==> config.mk <==
export PLATFORM = asap7
export DESIGN_NAME = prbs31_sat_counter
export DESIGN_NICKNAME = d
export VERILOG_FILES = /design/src/rtl/prbs31_sat_counter.sv
export SDC_FILE = /design/constraint.sdc
export NUM_CORES = 1
export LEC_CHECK = 0
export ABC_AREA = 0
export BUFFER_PORTS_ARGS = -buffer_cell BUFx2_ASAP7_75t_R
export CAP_MARGIN = 5
export CORE_MARGIN = 3
export CORE_UTILIZATION = 40
export CORNER = TC
export CTS_CLUSTER_SIZE = 40
export DETAILED_ROUTE_END_ITERATION = 7
export GPL_ROUTABILITY_DRIVEN = 0
export PLACE_DENSITY = 0.72
export SLEW_MARGIN = 20
export SYNTH_ARGS = -nofsm -noshare
export SYNTH_HDL_FRONTEND = slang
export SYNTH_SLANG_ARGS = --single-unit
==> constraint.sdc <==
# times in ps, capacitances in fF
create_clock -name clk -period 854 [get_ports clk]
set_input_delay 170.8 -clock clk [delete_from_list [all_inputs] [get_ports clk]]
set_output_delay 170.8 -clock clk [all_outputs]
set_load 3 [all_outputs]
==> src/rtl/prbs31_sat_counter.sv <==
// prbs31_sat_counter: W-bit up counter that sticks at all-ones. A clear on
// the same cycle as an increment leaves the count at 1, not 0.
module prbs31_sat_counter #(
  parameter int W = 16
) (
  input  logic         clk,
  input  logic         rst,
  input  logic         clr,
  input  logic         inc,
  output logic [W-1:0] count
);

  localparam logic [W-1:0] MAX = {W{1'b1}};

  logic [W-1:0] count_reg;

  // Clear first, then let a coincident increment land; saturate at MAX.
  always_ff @(posedge clk or posedge rst) begin
    if (rst) begin
      count_reg <= '0;
    end else if (clr) begin
      count_reg <= inc ? W'(1) : '0;
    end else if (inc && (count_reg != MAX)) begin
      count_reg <= count_reg + W'(1);
    end
  end

  assign count = count_reg;

endmodule

==> asap7_excerpts/config.mk <==
# Some lines of asap7/config.mk
# A value set with ?= is a default, which the design's own settings replace.
export DONT_USE_CELLS          = *x1p*_ASAP7* *xp*_ASAP7*
export DONT_USE_CELLS          += SDF* ICG*
export IO_PLACER_H             ?= M4
export IO_PLACER_V             ?= M5
export MIN_ROUTING_LAYER       ?= M2
export MIN_CLK_ROUTING_LAYER   ?= M4
export MAX_ROUTING_LAYER       ?= M7
==> asap7_excerpts/tech.lef <==
# Some lines of asap7/lef/asap7_tech_1x_201209.lef
LAYER M1
  TYPE ROUTING ;
  DIRECTION VERTICAL ;
  PITCH 0.036 ;
  WIDTH 0.018 ;
END M1
LAYER M2
  TYPE ROUTING ;
  DIRECTION HORIZONTAL ;
  WIDTH 0.018 ;
  PITCH 0.045 0.036 ;
END M2
LAYER M3
  TYPE ROUTING ;
  DIRECTION VERTICAL ;
  PITCH 0.036 ;
  WIDTH 0.018 ;
END M3
LAYER M4
  TYPE ROUTING ;
  DIRECTION HORIZONTAL ;
  PITCH 0.048 ;
  WIDTH 0.024 ;
END M4
LAYER M5
  TYPE ROUTING ;
  DIRECTION VERTICAL ;
  PITCH 0.048 ;
  WIDTH 0.024 ;
END M5
LAYER M6
  TYPE ROUTING ;
  DIRECTION HORIZONTAL ;
  PITCH 0.064 ;
  WIDTH 0.032 ;
END M6
LAYER M7
  TYPE ROUTING ;
  DIRECTION VERTICAL ;
  PITCH 0.064 ;
  WIDTH 0.032 ;
  TYPE ROUTING ;
  DIRECTION VERTICAL ;
END M7
# Some lines of asap7/lef/asap7sc7p5t_28_R_1x_220121a.lef
SITE asap7sc7p5t
  CLASS CORE ;
  SIZE 0.054 BY 0.270 ;
END asap7sc7p5t
==> asap7_excerpts/setRC.tcl <==
# Some lines of asap7/setRC.tcl
# Resistance in kohm and capacitance in fF, per um of wire. Final timing uses extracted values instead.
set_layer_rc -layer M2 -resistance 4.62311E-02 -capacitance 1.84542E-01
set_layer_rc -layer M3 -resistance 3.63251E-02 -capacitance 1.53955E-01
set_layer_rc -layer M4 -resistance 2.03083E-02 -capacitance 1.89434E-01
set_layer_rc -layer M5 -resistance 1.93005E-02 -capacitance 1.71593E-01
set_layer_rc -layer M6 -resistance 1.18619E-02 -capacitance 1.76146E-01
set_layer_rc -layer M7 -resistance 1.25311E-02 -capacitance 1.47030E-01
set_wire_rc -signal -resistance 3.23151E-02 -capacitance 1.73323E-01
set_wire_rc -clock -resistance 5.13971E-02 -capacitance 1.44549E-01
==> asap7_excerpts/cells.lib <==
/* Parts of the Liberty data used for synthesis and timing (excerpt, values as in the source).
   Cells: for some kinds of gate, the type with the most instances after synthesis of the first run.
   It also covers part of the worst setup path after layout of the first run. Delay tables are given
   for some arcs of that path, cut to the rows and columns near its slews and loads. Units and
   nominal conditions, the same in each file, are given once. Everything else is left out. */
/* asap7/lib/NLDM/asap7sc7p5t_INVBUF_RVT_TT_nldm_220122.lib.gz */
library (asap7sc7p5t_INVBUF_RVT_TT_nldm_211120) {
  delay_model : table_lookup;
  capacitive_load_unit (1,ff);
  leakage_power_unit : "1pW";
  time_unit : "1ps";
  voltage_unit : "1V";
  input_threshold_pct_fall : 50;
  input_threshold_pct_rise : 50;
  nom_temperature : 25;
  nom_voltage : 0.7;
  output_threshold_pct_fall : 50;
  output_threshold_pct_rise : 50;
  slew_lower_threshold_pct_fall : 10;
  slew_lower_threshold_pct_rise : 10;
  slew_upper_threshold_pct_fall : 90;
  slew_upper_threshold_pct_rise : 90;
  operating_conditions (PVT_0P7V_25C) {
    process : 1;
    temperature : 25;
    voltage : 0.7;
  }
  lu_table_template (delay_template_7x7_x1) {
    variable_1 : input_net_transition;
    variable_2 : total_output_net_capacitance;
  }
  cell (BUFx2_ASAP7_75t_R) {
    area : 0.0729;
    pin (Y) {
      direction : output;
      function : "A";
      timing () {
        related_pin : "A";
        timing_sense : positive_unate;
        timing_type : combinational;
        cell_rise (delay_template_7x7_x1) {
          index_1 ("10, 20");
          index_2 ("2.88, 5.76");
          values ( \
            "22.2233, 28.3809", \
            "25.515, 31.5351" \
          );
        }
      }
    }
    pin (A) {
      direction : input;
      capacitance : 0.534279;
      rise_capacitance : 0.534279;
      fall_capacitance : 0.53423;
    }
  }
  cell (INVx1_ASAP7_75t_R) {
    area : 0.04374;
    leakage_power () {
      value : 51.1588;
    }
    pin (Y) {
      direction : output;
      function : "!A";
      timing () {
        related_pin : "A";
        timing_sense : negative_unate;
        timing_type : combinational;
        cell_rise (delay_template_7x7_x1) {
          index_1 ("40, 80");
          index_2 ("0.72, 1.44, 2.88");
          values ( \
            "15.6899, 20.6986, 28.2361", \
            "21.0838, 28.1233, 38.7407" \
          );
        }
      }
    }
    pin (A) {
      direction : input;
      capacitance : 0.619928;
      rise_capacitance : 0.619928;
      fall_capacitance : 0.619647;
    }
  }
}
/* asap7/lib/NLDM/asap7sc7p5t_OA_RVT_TT_nldm_211120.lib.gz */
library (asap7sc7p5t_OA_RVT_TT_nldm_211120) {
  cell (OAI21x1_ASAP7_75t_R) {
    area : 0.11664;
    leakage_power () {
      value : 140.085;
    }
    pin (Y) {
      direction : output;
      function : "(!A1 * !A2) + (!B)";
    }
    pin (A1) {
      direction : input;
      capacitance : 1.1124;
      rise_capacitance : 1.1124;
      fall_capacitance : 1.09705;
    }
    pin (A2) {
      direction : input;
      capacitance : 0.952497;
      rise_capacitance : 0.952497;
      fall_capacitance : 0.952422;
    }
    pin (B) {
      direction : input;
      capacitance : 1.25069;
      rise_capacitance : 1.24855;
      fall_capacitance : 1.25069;
    }
  }
}
/* asap7/lib/NLDM/asap7sc7p5t_SEQ_RVT_TT_nldm_220123.lib */
library (asap7sc7p5t_SEQ_RVT_TT_nldm_220123) {
  lu_table_template (delay_template_7x7) {
    variable_1 : input_net_transition;
    variable_2 : total_output_net_capacitance;
  }
  cell (DFFASRHQNx1_ASAP7_75t_R) {
    area : 0.37908;
    leakage_power () {
      value : 288.555;
    }
    pin (QN) {
      direction : output;
      function : "IQN";
      timing () {
        related_pin : "CLK";
        timing_sense : non_unate;
        timing_type : rising_edge;
        cell_fall (delay_template_7x7) {
          index_1 ("20, 40, 80");
          index_2 ("5.76, 11.52, 23.04");
          values ( \
            "85.7377, 107.359, 146.133", \
            "91.4094, 113.046, 151.79", \
            "99.6339, 121.274, 160.028" \
          );
        }
      }
    }
    pin (CLK) {
      direction : input;
      capacitance : 0.462899;
      rise_capacitance : 0.462899;
      fall_capacitance : 0.461096;
    }
    pin (D) {
      direction : input;
      capacitance : 0.561679;
      rise_capacitance : 0.561679;
      fall_capacitance : 0.558755;
    }
    pin (RESETN) {
      direction : input;
      capacitance : 0.73979;
      rise_capacitance : 0.73979;
      fall_capacitance : 0.737324;
    }
    pin (SETN) {
      direction : input;
      capacitance : 1.07945;
      rise_capacitance : 1.07724;
      fall_capacitance : 1.07945;
    }
    ff (IQN,IQNN) {
      clear : "!SETN";
      clocked_on : "CLK";
      next_state : "!D";
      preset : "!RESETN";
    }
  }
}
/* asap7/lib/NLDM/asap7sc7p5t_SIMPLE_RVT_TT_nldm_211120.lib.gz */
library (asap7sc7p5t_SIMPLE_RVT_TT_nldm_211120) {
  cell (AND3x1_ASAP7_75t_R) {
    area : 0.08748;
    leakage_power () {
      value : 100.76;
    }
    pin (Y) {
      direction : output;
      function : "(A * B * C)";
    }
    pin (A) {
      direction : input;
      capacitance : 0.589755;
      rise_capacitance : 0.589102;
      fall_capacitance : 0.589755;
    }
    pin (B) {
      direction : input;
      capacitance : 0.553015;
      rise_capacitance : 0.553015;
      fall_capacitance : 0.541101;
    }
    pin (C) {
      direction : input;
      capacitance : 0.55229;
      rise_capacitance : 0.55229;
      fall_capacitance : 0.539277;
    }
  }
  cell (OR3x1_ASAP7_75t_R) {
    area : 0.08748;
    leakage_power () {
      value : 98.7865;
    }
    pin (Y) {
      direction : output;
      function : "(A) + (B) + (C)";
    }
    pin (A) {
      direction : input;
      capacitance : 0.591509;
      rise_capacitance : 0.591509;
      fall_capacitance : 0.589412;
    }
    pin (B) {
      direction : input;
      capacitance : 0.553062;
      rise_capacitance : 0.541743;
      fall_capacitance : 0.553062;
    }
    pin (C) {
      direction : input;
      capacitance : 0.553348;
      rise_capacitance : 0.540973;
      fall_capacitance : 0.553348;
    }
  }
}
Word-level counts from Yosys, hierarchy flattened
Index checks and enable logic that the tools add are counted.
Word-level totals
  input port bits: 4
  output and inout port bits: 16
  register bits after elaboration: 16
Cells by class
  reductions and logical operators: 2
  muxes and demuxes: 3
  add/sub/neg operators: 1
  eq/ne operators: 1
Operators with widths (count)
  16-bit two-way mux: 2
  16-bit by 1-bit adder with 16-bit output, second input constant: 1
  16-bit inequality test, second input constant: 1
  2-bit nonzero test: 1
  1-bit logical AND: 1
  1-bit two-way mux: 1

Depth between registers and ports, before layout
Gate-level depths: netlist of the first run.
  word-level depth: 4
  depth in mapped cells: 6
  mapped depth without buffers: 5

Worst setup path after synthesis of the first run
OpenSTA, ideal clock, no wires.
  path kind: input-to-reg
  start: in inc
  end: reg count_reg[14] (netlist: count[14])
  stages: 5
  arrival: 326.1 ps
  path slack: 519.4 ps
  path through: INVx1 > OR3x1 > OR3x1 > OR3x1 > OA211x2
Between the ends
  cells in the longest elaborated chain, start to end: 2
RTL lines
  start, declared: RTL line 9  | input logic inc,
  1-bit logical AND: RTL line 23  | end else if (inc && (count_reg != MAX)) begin
  2-bit nonzero test (no line)
  end signal, assigned: RTL line 22  | count_reg <= inc ? W'(1) : '0;
  end signal, assigned: RTL line 24  | count_reg <= count_reg + W'(1);
  end, declared: RTL line 15  | logic [W-1:0] count_reg;
Every way passes these cells.
A chain may end at the register's enable or synchronous reset.

Worst setup path after layout of the first run
  start: reg count_reg[11] (netlist: count[11])
  end: out count[11]
RTL lines
  end, declared: RTL line 10  | output logic [W-1:0] count
No word-level cell between the ends.

Cells and area after synthesis of the first run, for the excerpt's cell types
Instances and area
  INVx1: count 19, total area 0.831 um^2
  DFFASRHQNx1: count 16, total area 6.065 um^2
  OR3x1: count 9, total area 0.787 um^2
  OAI21x1: count 8, total area 0.933 um^2
  AND3x1: count 7, total area 0.612 um^2
  BUFx2: count 2, total area 0.146 um^2
  other types (14): count 29, total area 3.033 um^2
  total: count 90, total area 12.408 um^2

Cell delays on the worst setup path of the routed design of the first run
Extracted parasitics: loads include the wires, and delays are computed at the effective capacitance, not at the whole load.
Start of the path
  path kind: reg-to-output
  launch clock arrival: 43.3 ps
Arc by arc
  DFFASRHQNx1: pins CLK -> QN, transitions rise -> fall, input wire delay 0.0 ps, input slew 27.4 ps, output load 6.34 fF, cell delay 89.6 ps
  INVx1: pins A -> Y, transitions fall -> rise, input wire delay 0.7 ps, input slew 62.2 ps, output load 0.54 fF, cell delay 17.2 ps
  BUFx2: pins A -> Y, transitions rise -> rise, input wire delay 0.0 ps, input slew 19.2 ps, output load 3.28 fF, cell delay 25.8 ps
End of the path
  arrival: 177.1 ps
  data required time: 683.2 ps
  path slack: 506.1 ps

==> impl_metrics.env, run 1 <==
export IMPL_routed_wl_microns=253
export IMPL_synth_cells=90
export IMPL_crit_arrival_ps=177
export IMPL_power_leakage_uw=0.0112
export IMPL_rrSetupSlack_ps=545
export IMPL_path_clk_slew_ps=30
export IMPL_post_cts_setup_buffers=0
export IMPL_num_rows=19
export IMPL_relSlewSlack=0.583
export IMPL_cts_resized=0
export IMPL_synth_comb_area_leader="simple AND/OR/NAND/NOR gates"
export IMPL_post_dp_hpwl_microns=201
export IMPL_via_per_inst=5.40
export IMPL_diodes=0
export IMPL_synthFlopType="DFFASRHQNx1"
export IMPL_drt_pass1_iterations=2
export IMPL_fillers=167
export IMPL_cts_buffers=3
export IMPL_area_growth_pct=27.4
export IMPL_reg2reg_to="count[14]$_DFFE_PP0P_"
export IMPL_ys_ff_latch=16
export IMPL_setup_violations=0
export IMPL_crit_required_ps=683
export IMPL_ys_async_sr_fraction=1.00
export IMPL_crit_slowest_cell="DFFASRHQNx1"
export IMPL_max_stage_delay_ps=90
export IMPL_finalCritPeriodShare=0.407
export IMPL_clk_latency_ps=44
export IMPL_wl_per_cell_microns=1.54
export IMPL_worstPathCellList="INVx1 -> BUFx2"
export IMPL_synth_cell_types=20
export IMPL_cp_max_fo=7
export IMPL_yosys_warnings=1
export IMPL_path_buf_inv=2
export IMPL_htreeDepth=1
export IMPL_slew_viol_final=0
export IMPL_rsz0062_at_grt="no"
export IMPL_vias=886
export IMPL_vdd_ir_drop_max_mv=0.991
export IMPL_ios=20
export IMPL_hold_buffers=0
export IMPL_largest_reg_flops=16
export IMPL_die_h_microns=11.6
export IMPL_synth_compound_area_frac=0.163
export IMPL_start_kind="flop"
export IMPL_yosysMostFrequentCell="INVx1"
export IMPL_grt_max_degree=17
export IMPL_drt_first_iter_violations=24
export IMPL_whs_path_depth=1
export IMPL_seq_area_frac_synth=0.489
export IMPL_synthXorXnorAreaFrac=0.0388
export IMPL_nets=131
export IMPL_crit_type="flop to output pin"
export IMPL_finalClockSkew_ps=4.26
export IMPL_cts_tree="built"
export IMPL_syn_cell_area_sq_um=12.4
export IMPL_cts_sinks=16
export IMPL_worst_r2r_path_depth=5
export IMPL_synthSimpleGateAreaFrac=0.227
export IMPL_clock_fmax_ghz=2.87
export IMPL_synth_top_area_frac=0.489
export IMPL_synth_commonest_cells="19 x INVx1, 16 x DFFASRHQNx1, 9 x OR3x1, 8 x OAI21x1, 7 x AND3x1"
export IMPL_whs_ps=60.2
export IMPL_cap_viol_max_count=0
export IMPL_core_sq_um=28.3
export IMPL_yosysTopAreaCell="DFFASRHQNx1"
export IMPL_worstHoldEndpoint="count[15]$_DFFE_PP0P_"
export IMPL_fp_dieArea_sq_um=134
export IMPL_power_density_mw_per_mm2=1990
export IMPL_synth_adder_area_share=0
export IMPL_synth_avg_cell_area_sq_um=0.138
export IMPL_finalSetupTns_ps=0
export IMPL_cpLargestDelayFamily="flip-flops"
export IMPL_numPortBuffers=19
export IMPL_grt_ovfl_total=0
export IMPL_dieWidth_microns=11.6
export IMPL_tightest_slew_ps=133
export IMPL_rr_startpoint="count[0]$_DFFE_PP0P_"
export IMPL_hp_class="flop to flop"
export IMPL_hold_start="count[15]$_DFFE_PP0P_"
export IMPL_grt_usage=0.0233
export IMPL_post_route_min_period_ps=348
export IMPL_end_kind="output pin"
export IMPL_netlist_top_cells_area="DFFASRHQNx1 49%, OAI21x1 7.5%, INVx1 6.7%, OR3x1 6.3%, AND3x1 4.9%"
export IMPL_grt_pass1_wl_microns=401
export IMPL_start_util=0.439
export IMPL_clockRootBuffer="BUFx2"
export IMPL_hold_violations=0
export IMPL_drtAntennaViolNets=0
export IMPL_grt_pass1_vias=832
export IMPL_drc=0
export IMPL_drive_above_1_share=0.278
export IMPL_clk_path_buf_depth=2
export IMPL_status="complete, no violations"
export IMPL_finalPower_uw=31.4
-- cell families after synthesis --
group           after synthesis
compound gates               18
xor+xnor                      3
buf+inv                      21
flops                        16
other cells                   1
simple gates                 31
-- worst max path at each step --
stage                          startpoint                    end  cells past startpoint  slack, ps
floorplan                             inc  count[14]$_DFFE_PP0P_                      5        519
global placement                      inc  count[14]$_DFFE_PP0P_                      6        496
detailed placement                    inc  count[14]$_DFFE_PP0P_                      6        494
CTS                 count[11]$_DFFE_PP0P_              count[11]                      2        504
global route        count[11]$_DFFE_PP0P_              count[11]                      2        498
finish              count[11]$_DFFE_PP0P_              count[11]                      2        506
-- cell usage in the layout (no fill, tap or decap) --
cell	count
AND2x2	3
AND3x1	7
AO21x1	4
AOI211x1	1
AOI21x1	2
BUFx2	22
BUFx8	1
DFFASRHQNx1	16
INVx1	19
NAND2x1	1
NOR2x1	4
OA211x2	2
OA21x2	1
OAI21x1	8
OR2x2	1
OR3x1	9
OR3x2	1
OR4x1	4
OR4x2	1
TIEHIx1	16
XNOR2x2	3
-- through the flow --
step                setup slack [ps]  utilization  instance area (sq um)  std cells
floorplan                        519            -                   13.1        105
global placement                 496        0.545                   15.4        160
detailed placement               494        0.545                   15.4        160
CTS                              504        0.559                   15.8        164
global route                     498        0.559                   15.8        164
finish                           506        0.559                   15.8        164
-- metal layers --
metal / wire [microns] / vias up / global-route usage
M7: 0 / - / 0
M3: 111 / 42 / 0.0417
M6: 0 / 0 / 0
M5: 12 / 0 / 0.00978
M1: - / 351 / -
M2: 93 / 481 / 0.0440
M4: 35 / 12 / 0.0197
-- layout make-up --
class	count	area, sq um	area share
tie	16	0.700	0.0443
timing repair buffer	19	1.39	0.0876
tap	38	1.11	0.0701
multi-input combinational	52	5.32	0.337
inverter	19	0.831	0.0526
sequential	16	6.07	0.384
clock buffer	4	0.394	0.0249
-- where the power goes --
group,internal [uW],switching (uW),leakage [uW]
Combinational,1.18,2.39,0.00843
Clock,7.53,7.02,0.000443
Sequential,12.8,0.502,0.00229
(Power assumes the default switching activity.)
==> run 2: changes to the inputs <==
- ABC_AREA: 0 -> 1
- clock period: 854 -> 320 ps (I/O delays scaled with it)
==> impl_metrics.env, run 2 <==
export IMPL_power_leakage_uw=0.0142
export IMPL_cts_buffers=3
export IMPL_die_h_microns=12.8
export IMPL_tightest_slew_ps=145
export IMPL_status="complete, no violations"
export IMPL_drt_first_iter_violations=13
export IMPL_cap_viol_max_count=0
export IMPL_slew_viol_final=0
export IMPL_drtAntennaViolNets=0
export IMPL_clock_fmax_ghz=3.28
export IMPL_yosys_warnings=1
export IMPL_crit_slowest_cell="DFFASRHQNx1"
export IMPL_max_stage_delay_ps=83
export IMPL_whs_ps=48.7
export IMPL_clockRootBuffer="BUFx2"
export IMPL_grt_ovfl_total=0
export IMPL_post_cts_setup_buffers=0
export IMPL_numPortBuffers=19
export IMPL_drc=0
export IMPL_cts_resized=0
export IMPL_grt_pass1_vias=1197
export IMPL_via_per_inst=5.63
export IMPL_ios=20
export IMPL_finalClockSkew_ps=3.31
export IMPL_worstPathCellList="NOR2x2 -> NAND2x2 -> NOR2x2 -> AOI21x1 -> BUFx6f -> INVx4 -> NAND2x2 -> AOI21x1"
export IMPL_clk_latency_ps=45
export IMPL_synthFlopType="DFFASRHQNx1"
export IMPL_grt_busiest_layer="M2"
export IMPL_wl_m2_microns=131
export IMPL_clk_path_buf_depth=2
export IMPL_vdd_ir_drop_max_mv=1.37
export IMPL_drive_above_1_share=0.264
export IMPL_seq_area_frac_synth=0.333
export IMPL_post_route_min_period_ps=304
export IMPL_largest_reg_flops=16
export IMPL_relSlewSlack=0.547
export IMPL_end_kind="flop"
export IMPL_yosysTopAreaCell="DFFASRHQNx1"
export IMPL_routed_wl_microns=376
export IMPL_synth_commonest_cells="23 x NAND2x1, 23 x NOR2x1, 21 x INVx1, 16 x DFFASRHQNx1, 15 x AOI21x1"
export IMPL_grt_m2_usage=0.0609
export IMPL_hold_violations=0
export IMPL_grtUsagem3=0.0568
export IMPL_synth_top_area_frac=0.333
export IMPL_cts_sinks=16
export IMPL_post_dp_hpwl_microns=310
export IMPL_crit_required_ps=359
export IMPL_grt_usage=0.0287
export IMPL_crit_type="flop to flop"
export IMPL_drt_pass1_iterations=2
export IMPL_core_sq_um=43.4
export IMPL_hp_class="input port to flop"
export IMPL_synth_cell_types=24
export IMPL_power_density_mw_per_mm2=5740
export IMPL_finalCritPeriodShare=0.951
export IMPL_ys_async_sr_fraction=1.00
export IMPL_start_kind="flop"
export IMPL_m4_length_microns=33
export IMPL_routed_wl_m3_microns=189
export IMPL_cp_max_fo=9
export IMPL_dieWidth_microns=12.8
export IMPL_rsz0062_at_grt="no"
export IMPL_ys_ff_latch=16
export IMPL_area_growth_pct=21.9
export IMPL_path_clk_slew_ps=29
export IMPL_grt_pass1_wl_microns=605
export IMPL_syn_cell_area_sq_um=18.2
export IMPL_hold_buffers=0
export IMPL_mostFrequentLayoutCells="23 x NOR2x1, 23 x NAND2x1, 22 x BUFx2"
export IMPL_setup_violations=0
export IMPL_num_rows=24
export IMPL_netlist_top_cells_area="DFFASRHQNx1 33%, NAND2x1 11%, NOR2x1 11%, AOI21x1 9.6%, NOR3x1 5.3%"
export IMPL_fp_dieArea_sq_um=163
export IMPL_nets=187
export IMPL_finalSetupTns_ps=0
export IMPL_wl_per_cell_microns=1.63
export IMPL_crit_arrival_ps=343
export IMPL_grt_max_degree=19
export IMPL_cts_tree="built"
export IMPL_synth_avg_cell_area_sq_um=0.128
export IMPL_htreeDepth=1
export IMPL_diodes=0
export IMPL_synth_cells=142
export IMPL_start_util=0.420
export IMPL_m4_usage=0.00821
export IMPL_vias=1295
==> run 2: cell count changes after synthesis, moves of 5 or more <==
cell and change:
XOR2x2 +5, AND3x1 -5, AOI21x1 +13, NOR3x1 +6, NAND2x1 +22, NOR2x1 +19
OR3x1 -8
==> run 2: layout make-up <==
cell class	count	area, sq um
multi-input cells	98	10.7
inverters	24	1.12
well taps	48	1.40
flip-flops and latches	16	6.07
fillers	256	21.2
tie cells	16	0.700
clock buffers	4	0.394
repair buffers	24	1.88
==> run 2: cells by family (layout without fill, tap and decap cells) <==
group                  after synthesis  after routing  synth area share
AO/OA/AOI/OAI                       27             27             0.179
buffers and inverters               27             52            0.0800
flip-flops                          16             16             0.333
XOR/XNOR                             5              5            0.0440
other                                1             16           0.00240
AND/OR/NAND/NOR                     66             66             0.362
==> run 2: power breakdown <==
| part | switching, uW | total (uW) | internal [uW] |
|---|---|---|---|
| clock | 19.6 | 39.7 | 20.1 |
| combinational | 23.7 | 38.1 | 14.4 |
| sequential | 5.90 | 49.7 | 43.8 |
==> run 2: path summary, 6_finish.rpt <==
path / slack, ps / to / cells past startpoint / startpoint
worst max-delay path: 16 / count[10]$_DFFE_PP0P_ / 8 / count[1]$_DFFE_PP0P_
worst min-delay path: 49 / count[15]$_DFFE_PP0P_ / 3 / inc
worst max register to register: 16 / count[10]$_DFFE_PP0P_ / 8 / count[1]$_DFFE_PP0P_
worst min register to register: 65 / count[2]$_DFFE_PP0P_ / 1 / count[2]$_DFFE_PP0P_
max in group asynchronous: 243 / count[7]$_DFFE_PP0P_ / 2 / rst
min in group asynchronous: 49 / count[15]$_DFFE_PP0P_ / 2 / rst
==> run 2: worst max-delay path, delay by kind of cell (launching register included) <==
| kind | cells | cell delay, ps |
|---|---|---|
| AO/OA/AOI/OAI | 2 | 55 |
| flip-flops | 1 | 83 |
| buffers and inverters | 2 | 45 |
| AND/OR/NAND/NOR | 4 | 107 |
==> run 2: stage by stage <==
stage / utilization / instance area [sq um] / std cells / total power (uW) / setup slack [ps]
floorplan: - / 18.9 / 157 / 79.9 / 21.6
CTS: 0.512 / 22.2 / 230 / 130 / 17.1
global route: 0.512 / 22.2 / 230 / 133 / 5.95
detailed placement: 0.503 / 21.8 / 226 / 89.7 / 22.8
finish: 0.512 / 22.2 / 230 / 127 / 15.5
global placement: 0.503 / 21.8 / 226 / 89.0 / 27.4
==> run 2: routing by layer <==
layer | vias up | share of wire
M1 | 502 | -
M2 | 713 | 0.35
M3 | 64 | 0.50
M4 | 16 | 0.088
M5 | 0 | 0.059
M6 | 0 | 0
M7 | - | 0
==> run 3: changes to the inputs <==
- BUFFER_PORTS_ARGS: -buffer_cell BUFx2_ASAP7_75t_R -> unset
- DONT_BUFFER_PORTS: unset -> 1
- PLACE_DENSITY: 0.72 -> 0.66
- clock period: 320 -> 310 ps (I/O delays scaled with it)
==> impl_metrics.env, run 3 (synthesized netlist as in run 2, its figures left out) <==
export IMPL_drtAntennaViolNets=0
export IMPL_status="complete, no violations"
export IMPL_cap_viol_max_count=0
export IMPL_grt_max_degree=20
export IMPL_vdd_ir_drop_max_mv=1.17
export IMPL_num_rows=24
export IMPL_drt_pass1_iterations=2
export IMPL_ios=20
export IMPL_relSlewSlack=0.551
export IMPL_regArea_sq_um=6.07
export IMPL_finalSetupTns_ps=0
export IMPL_cts_resized=0
export IMPL_dieWidth_microns=12.8
export IMPL_crit_arrival_ps=307
export IMPL_start_util=0.420
export IMPL_numPortBuffers=0
export IMPL_routed_wl_microns=354
export IMPL_crit_type="flop to flop"
export IMPL_drive_above_1_share=0.188
export IMPL_utilization=0.484
export IMPL_wl_per_cell_microns=1.66
export IMPL_clk_path_buf_depth=2
export IMPL_cts_buffers=3
export IMPL_fp_dieArea_sq_um=163
export IMPL_start_kind="flop"
export IMPL_drc=0
export IMPL_crit_required_ps=337
export IMPL_drt_first_iter_violations=24
export IMPL_largest_reg_flops=16
export IMPL_power_leakage_uw=0.0127
export IMPL_post_dp_hpwl_microns=298
export IMPL_hp_class="input port to flop"
export IMPL_mostFrequentLayoutCells="23 x NOR2x1, 23 x NAND2x1, 21 x INVx1"
export IMPL_path_buf_inv=1
export IMPL_grt_pass1_vias=1108
export IMPL_core_sq_um=43.4
export IMPL_fillers=255
export IMPL_placed_cell_area_sq_um=20.6
export IMPL_post_cts_setup_buffers=0
export IMPL_final_cell_area_sq_um=21.0
export IMPL_diodes=0
export IMPL_multiInputGateArea_sq_um=10.7
export IMPL_finalClockSkew_ps=3.53
export IMPL_crit_slowest_cell="DFFASRHQNx1"
export IMPL_die_h_microns=12.8
export IMPL_nets=170
export IMPL_area_growth_pct=15.3
export IMPL_slew_viol_final=0
export IMPL_max_stage_delay_ps=75
export IMPL_clk_latency_ps=45
export IMPL_cts_tree="built"
export IMPL_grt_pass1_wl_microns=568
export IMPL_vias=1207
export IMPL_path_clk_slew_ps=30
export IMPL_cpLargestDelayFamily="simple AND/OR/NAND/NOR gates"
export IMPL_rsz0062_at_grt="no"
export IMPL_tightest_slew_ps=144
export IMPL_setup_violations=0
export IMPL_cts_sinks=16
export IMPL_via_per_inst=5.67
export IMPL_grt_ovfl_total=0
export IMPL_htreeDepth=1
export IMPL_worstPathCellList="NOR2x1 -> NAND2x1 -> NOR2x2 -> AOI21x1 -> BUFx6f -> NOR3x1 -> AOI21x1"
export IMPL_grt_usage=0.0276
export IMPL_post_route_min_period_ps=280
export IMPL_cp_max_fo=8
export IMPL_clock_fmax_ghz=3.58
export IMPL_clockRootBuffer="BUFx2"
export IMPL_cpMostUsedCell="AOI21x1"
export IMPL_hold_buffers=0
export IMPL_end_kind="flop"
export IMPL_finalCritPeriodShare=0.902
export IMPL_hold_violations=0
export IMPL_power_density_mw_per_mm2=5990
## run 3: cell type report
class / instances / share of cell area
Multi-Input combinational cell: 98 / 0.507
Sequential cell: 16 / 0.289
Tap cell: 48 / 0.0666
Inverter: 24 / 0.0534
Tie cell: 16 / 0.0333
Timing Repair Buffer: 7 / 0.0319
Clock buffer: 4 / 0.0187
## run 3: stage by stage
step,setup slack [ps],total power [uW],std cells,hold WS (ps)
finish,30.3,126,213,6.72
global route,18.7,131,213,5.89
global placement,34.1,86.4,209,61.5
CTS,30.0,128,213,6.34
floorplan,11.6,82.5,157,60.0
detailed placement,29.7,86.8,209,62.2
## run 3: final timing paths
check / from / to / depth (start not counted) / slack [ps]
min in group asynchronous: rst / count[12]$_DFFE_PP0P_ / 1 / 28
worst min-delay path: clr / count[5]$_DFFE_PP0P_ / 1 / 7
max in group asynchronous: rst / count[10]$_DFFE_PP0P_ / 1 / 253
worst max register to register: count[6]$_DFFE_PP0P_ / count[10]$_DFFE_PP0P_ / 7 / 30
worst max-delay path: count[6]$_DFFE_PP0P_ / count[10]$_DFFE_PP0P_ / 7 / 30
worst min register to register: count[2]$_DFFE_PP0P_ / count[2]$_DFFE_PP0P_ / 1 / 62
## run 3: routing by layer
layer,vias to the layer above,track usage,wire length [microns],share of wire
M1,468,-,-,-
M2,656,0.0544,126,0.36
M3,67,0.0509,162,0.46
M4,16,0.0167,42,0.12
M5,0,0.0135,23,0.065
M6,0,0,0,0
M7,-,0,0,0
## run 3: worst register-to-register path: stages (launching register included)
cell,delay [ps]
DFFASRHQNx1,75
NOR2x1,27
NAND2x1,23
NOR2x2,23
AOI21x1,44
BUFx6f,37
NOR3x1,17
AOI21x1,16
## run 3: report_power, final
part | switching [uW] | internal, uW | leakage (uW)
Clock | 20.5 | 20.8 | 0.000443
Sequential | 5.08 | 45.2 | 0.00250
Combinational | 22.5 | 12.0 | 0.00981
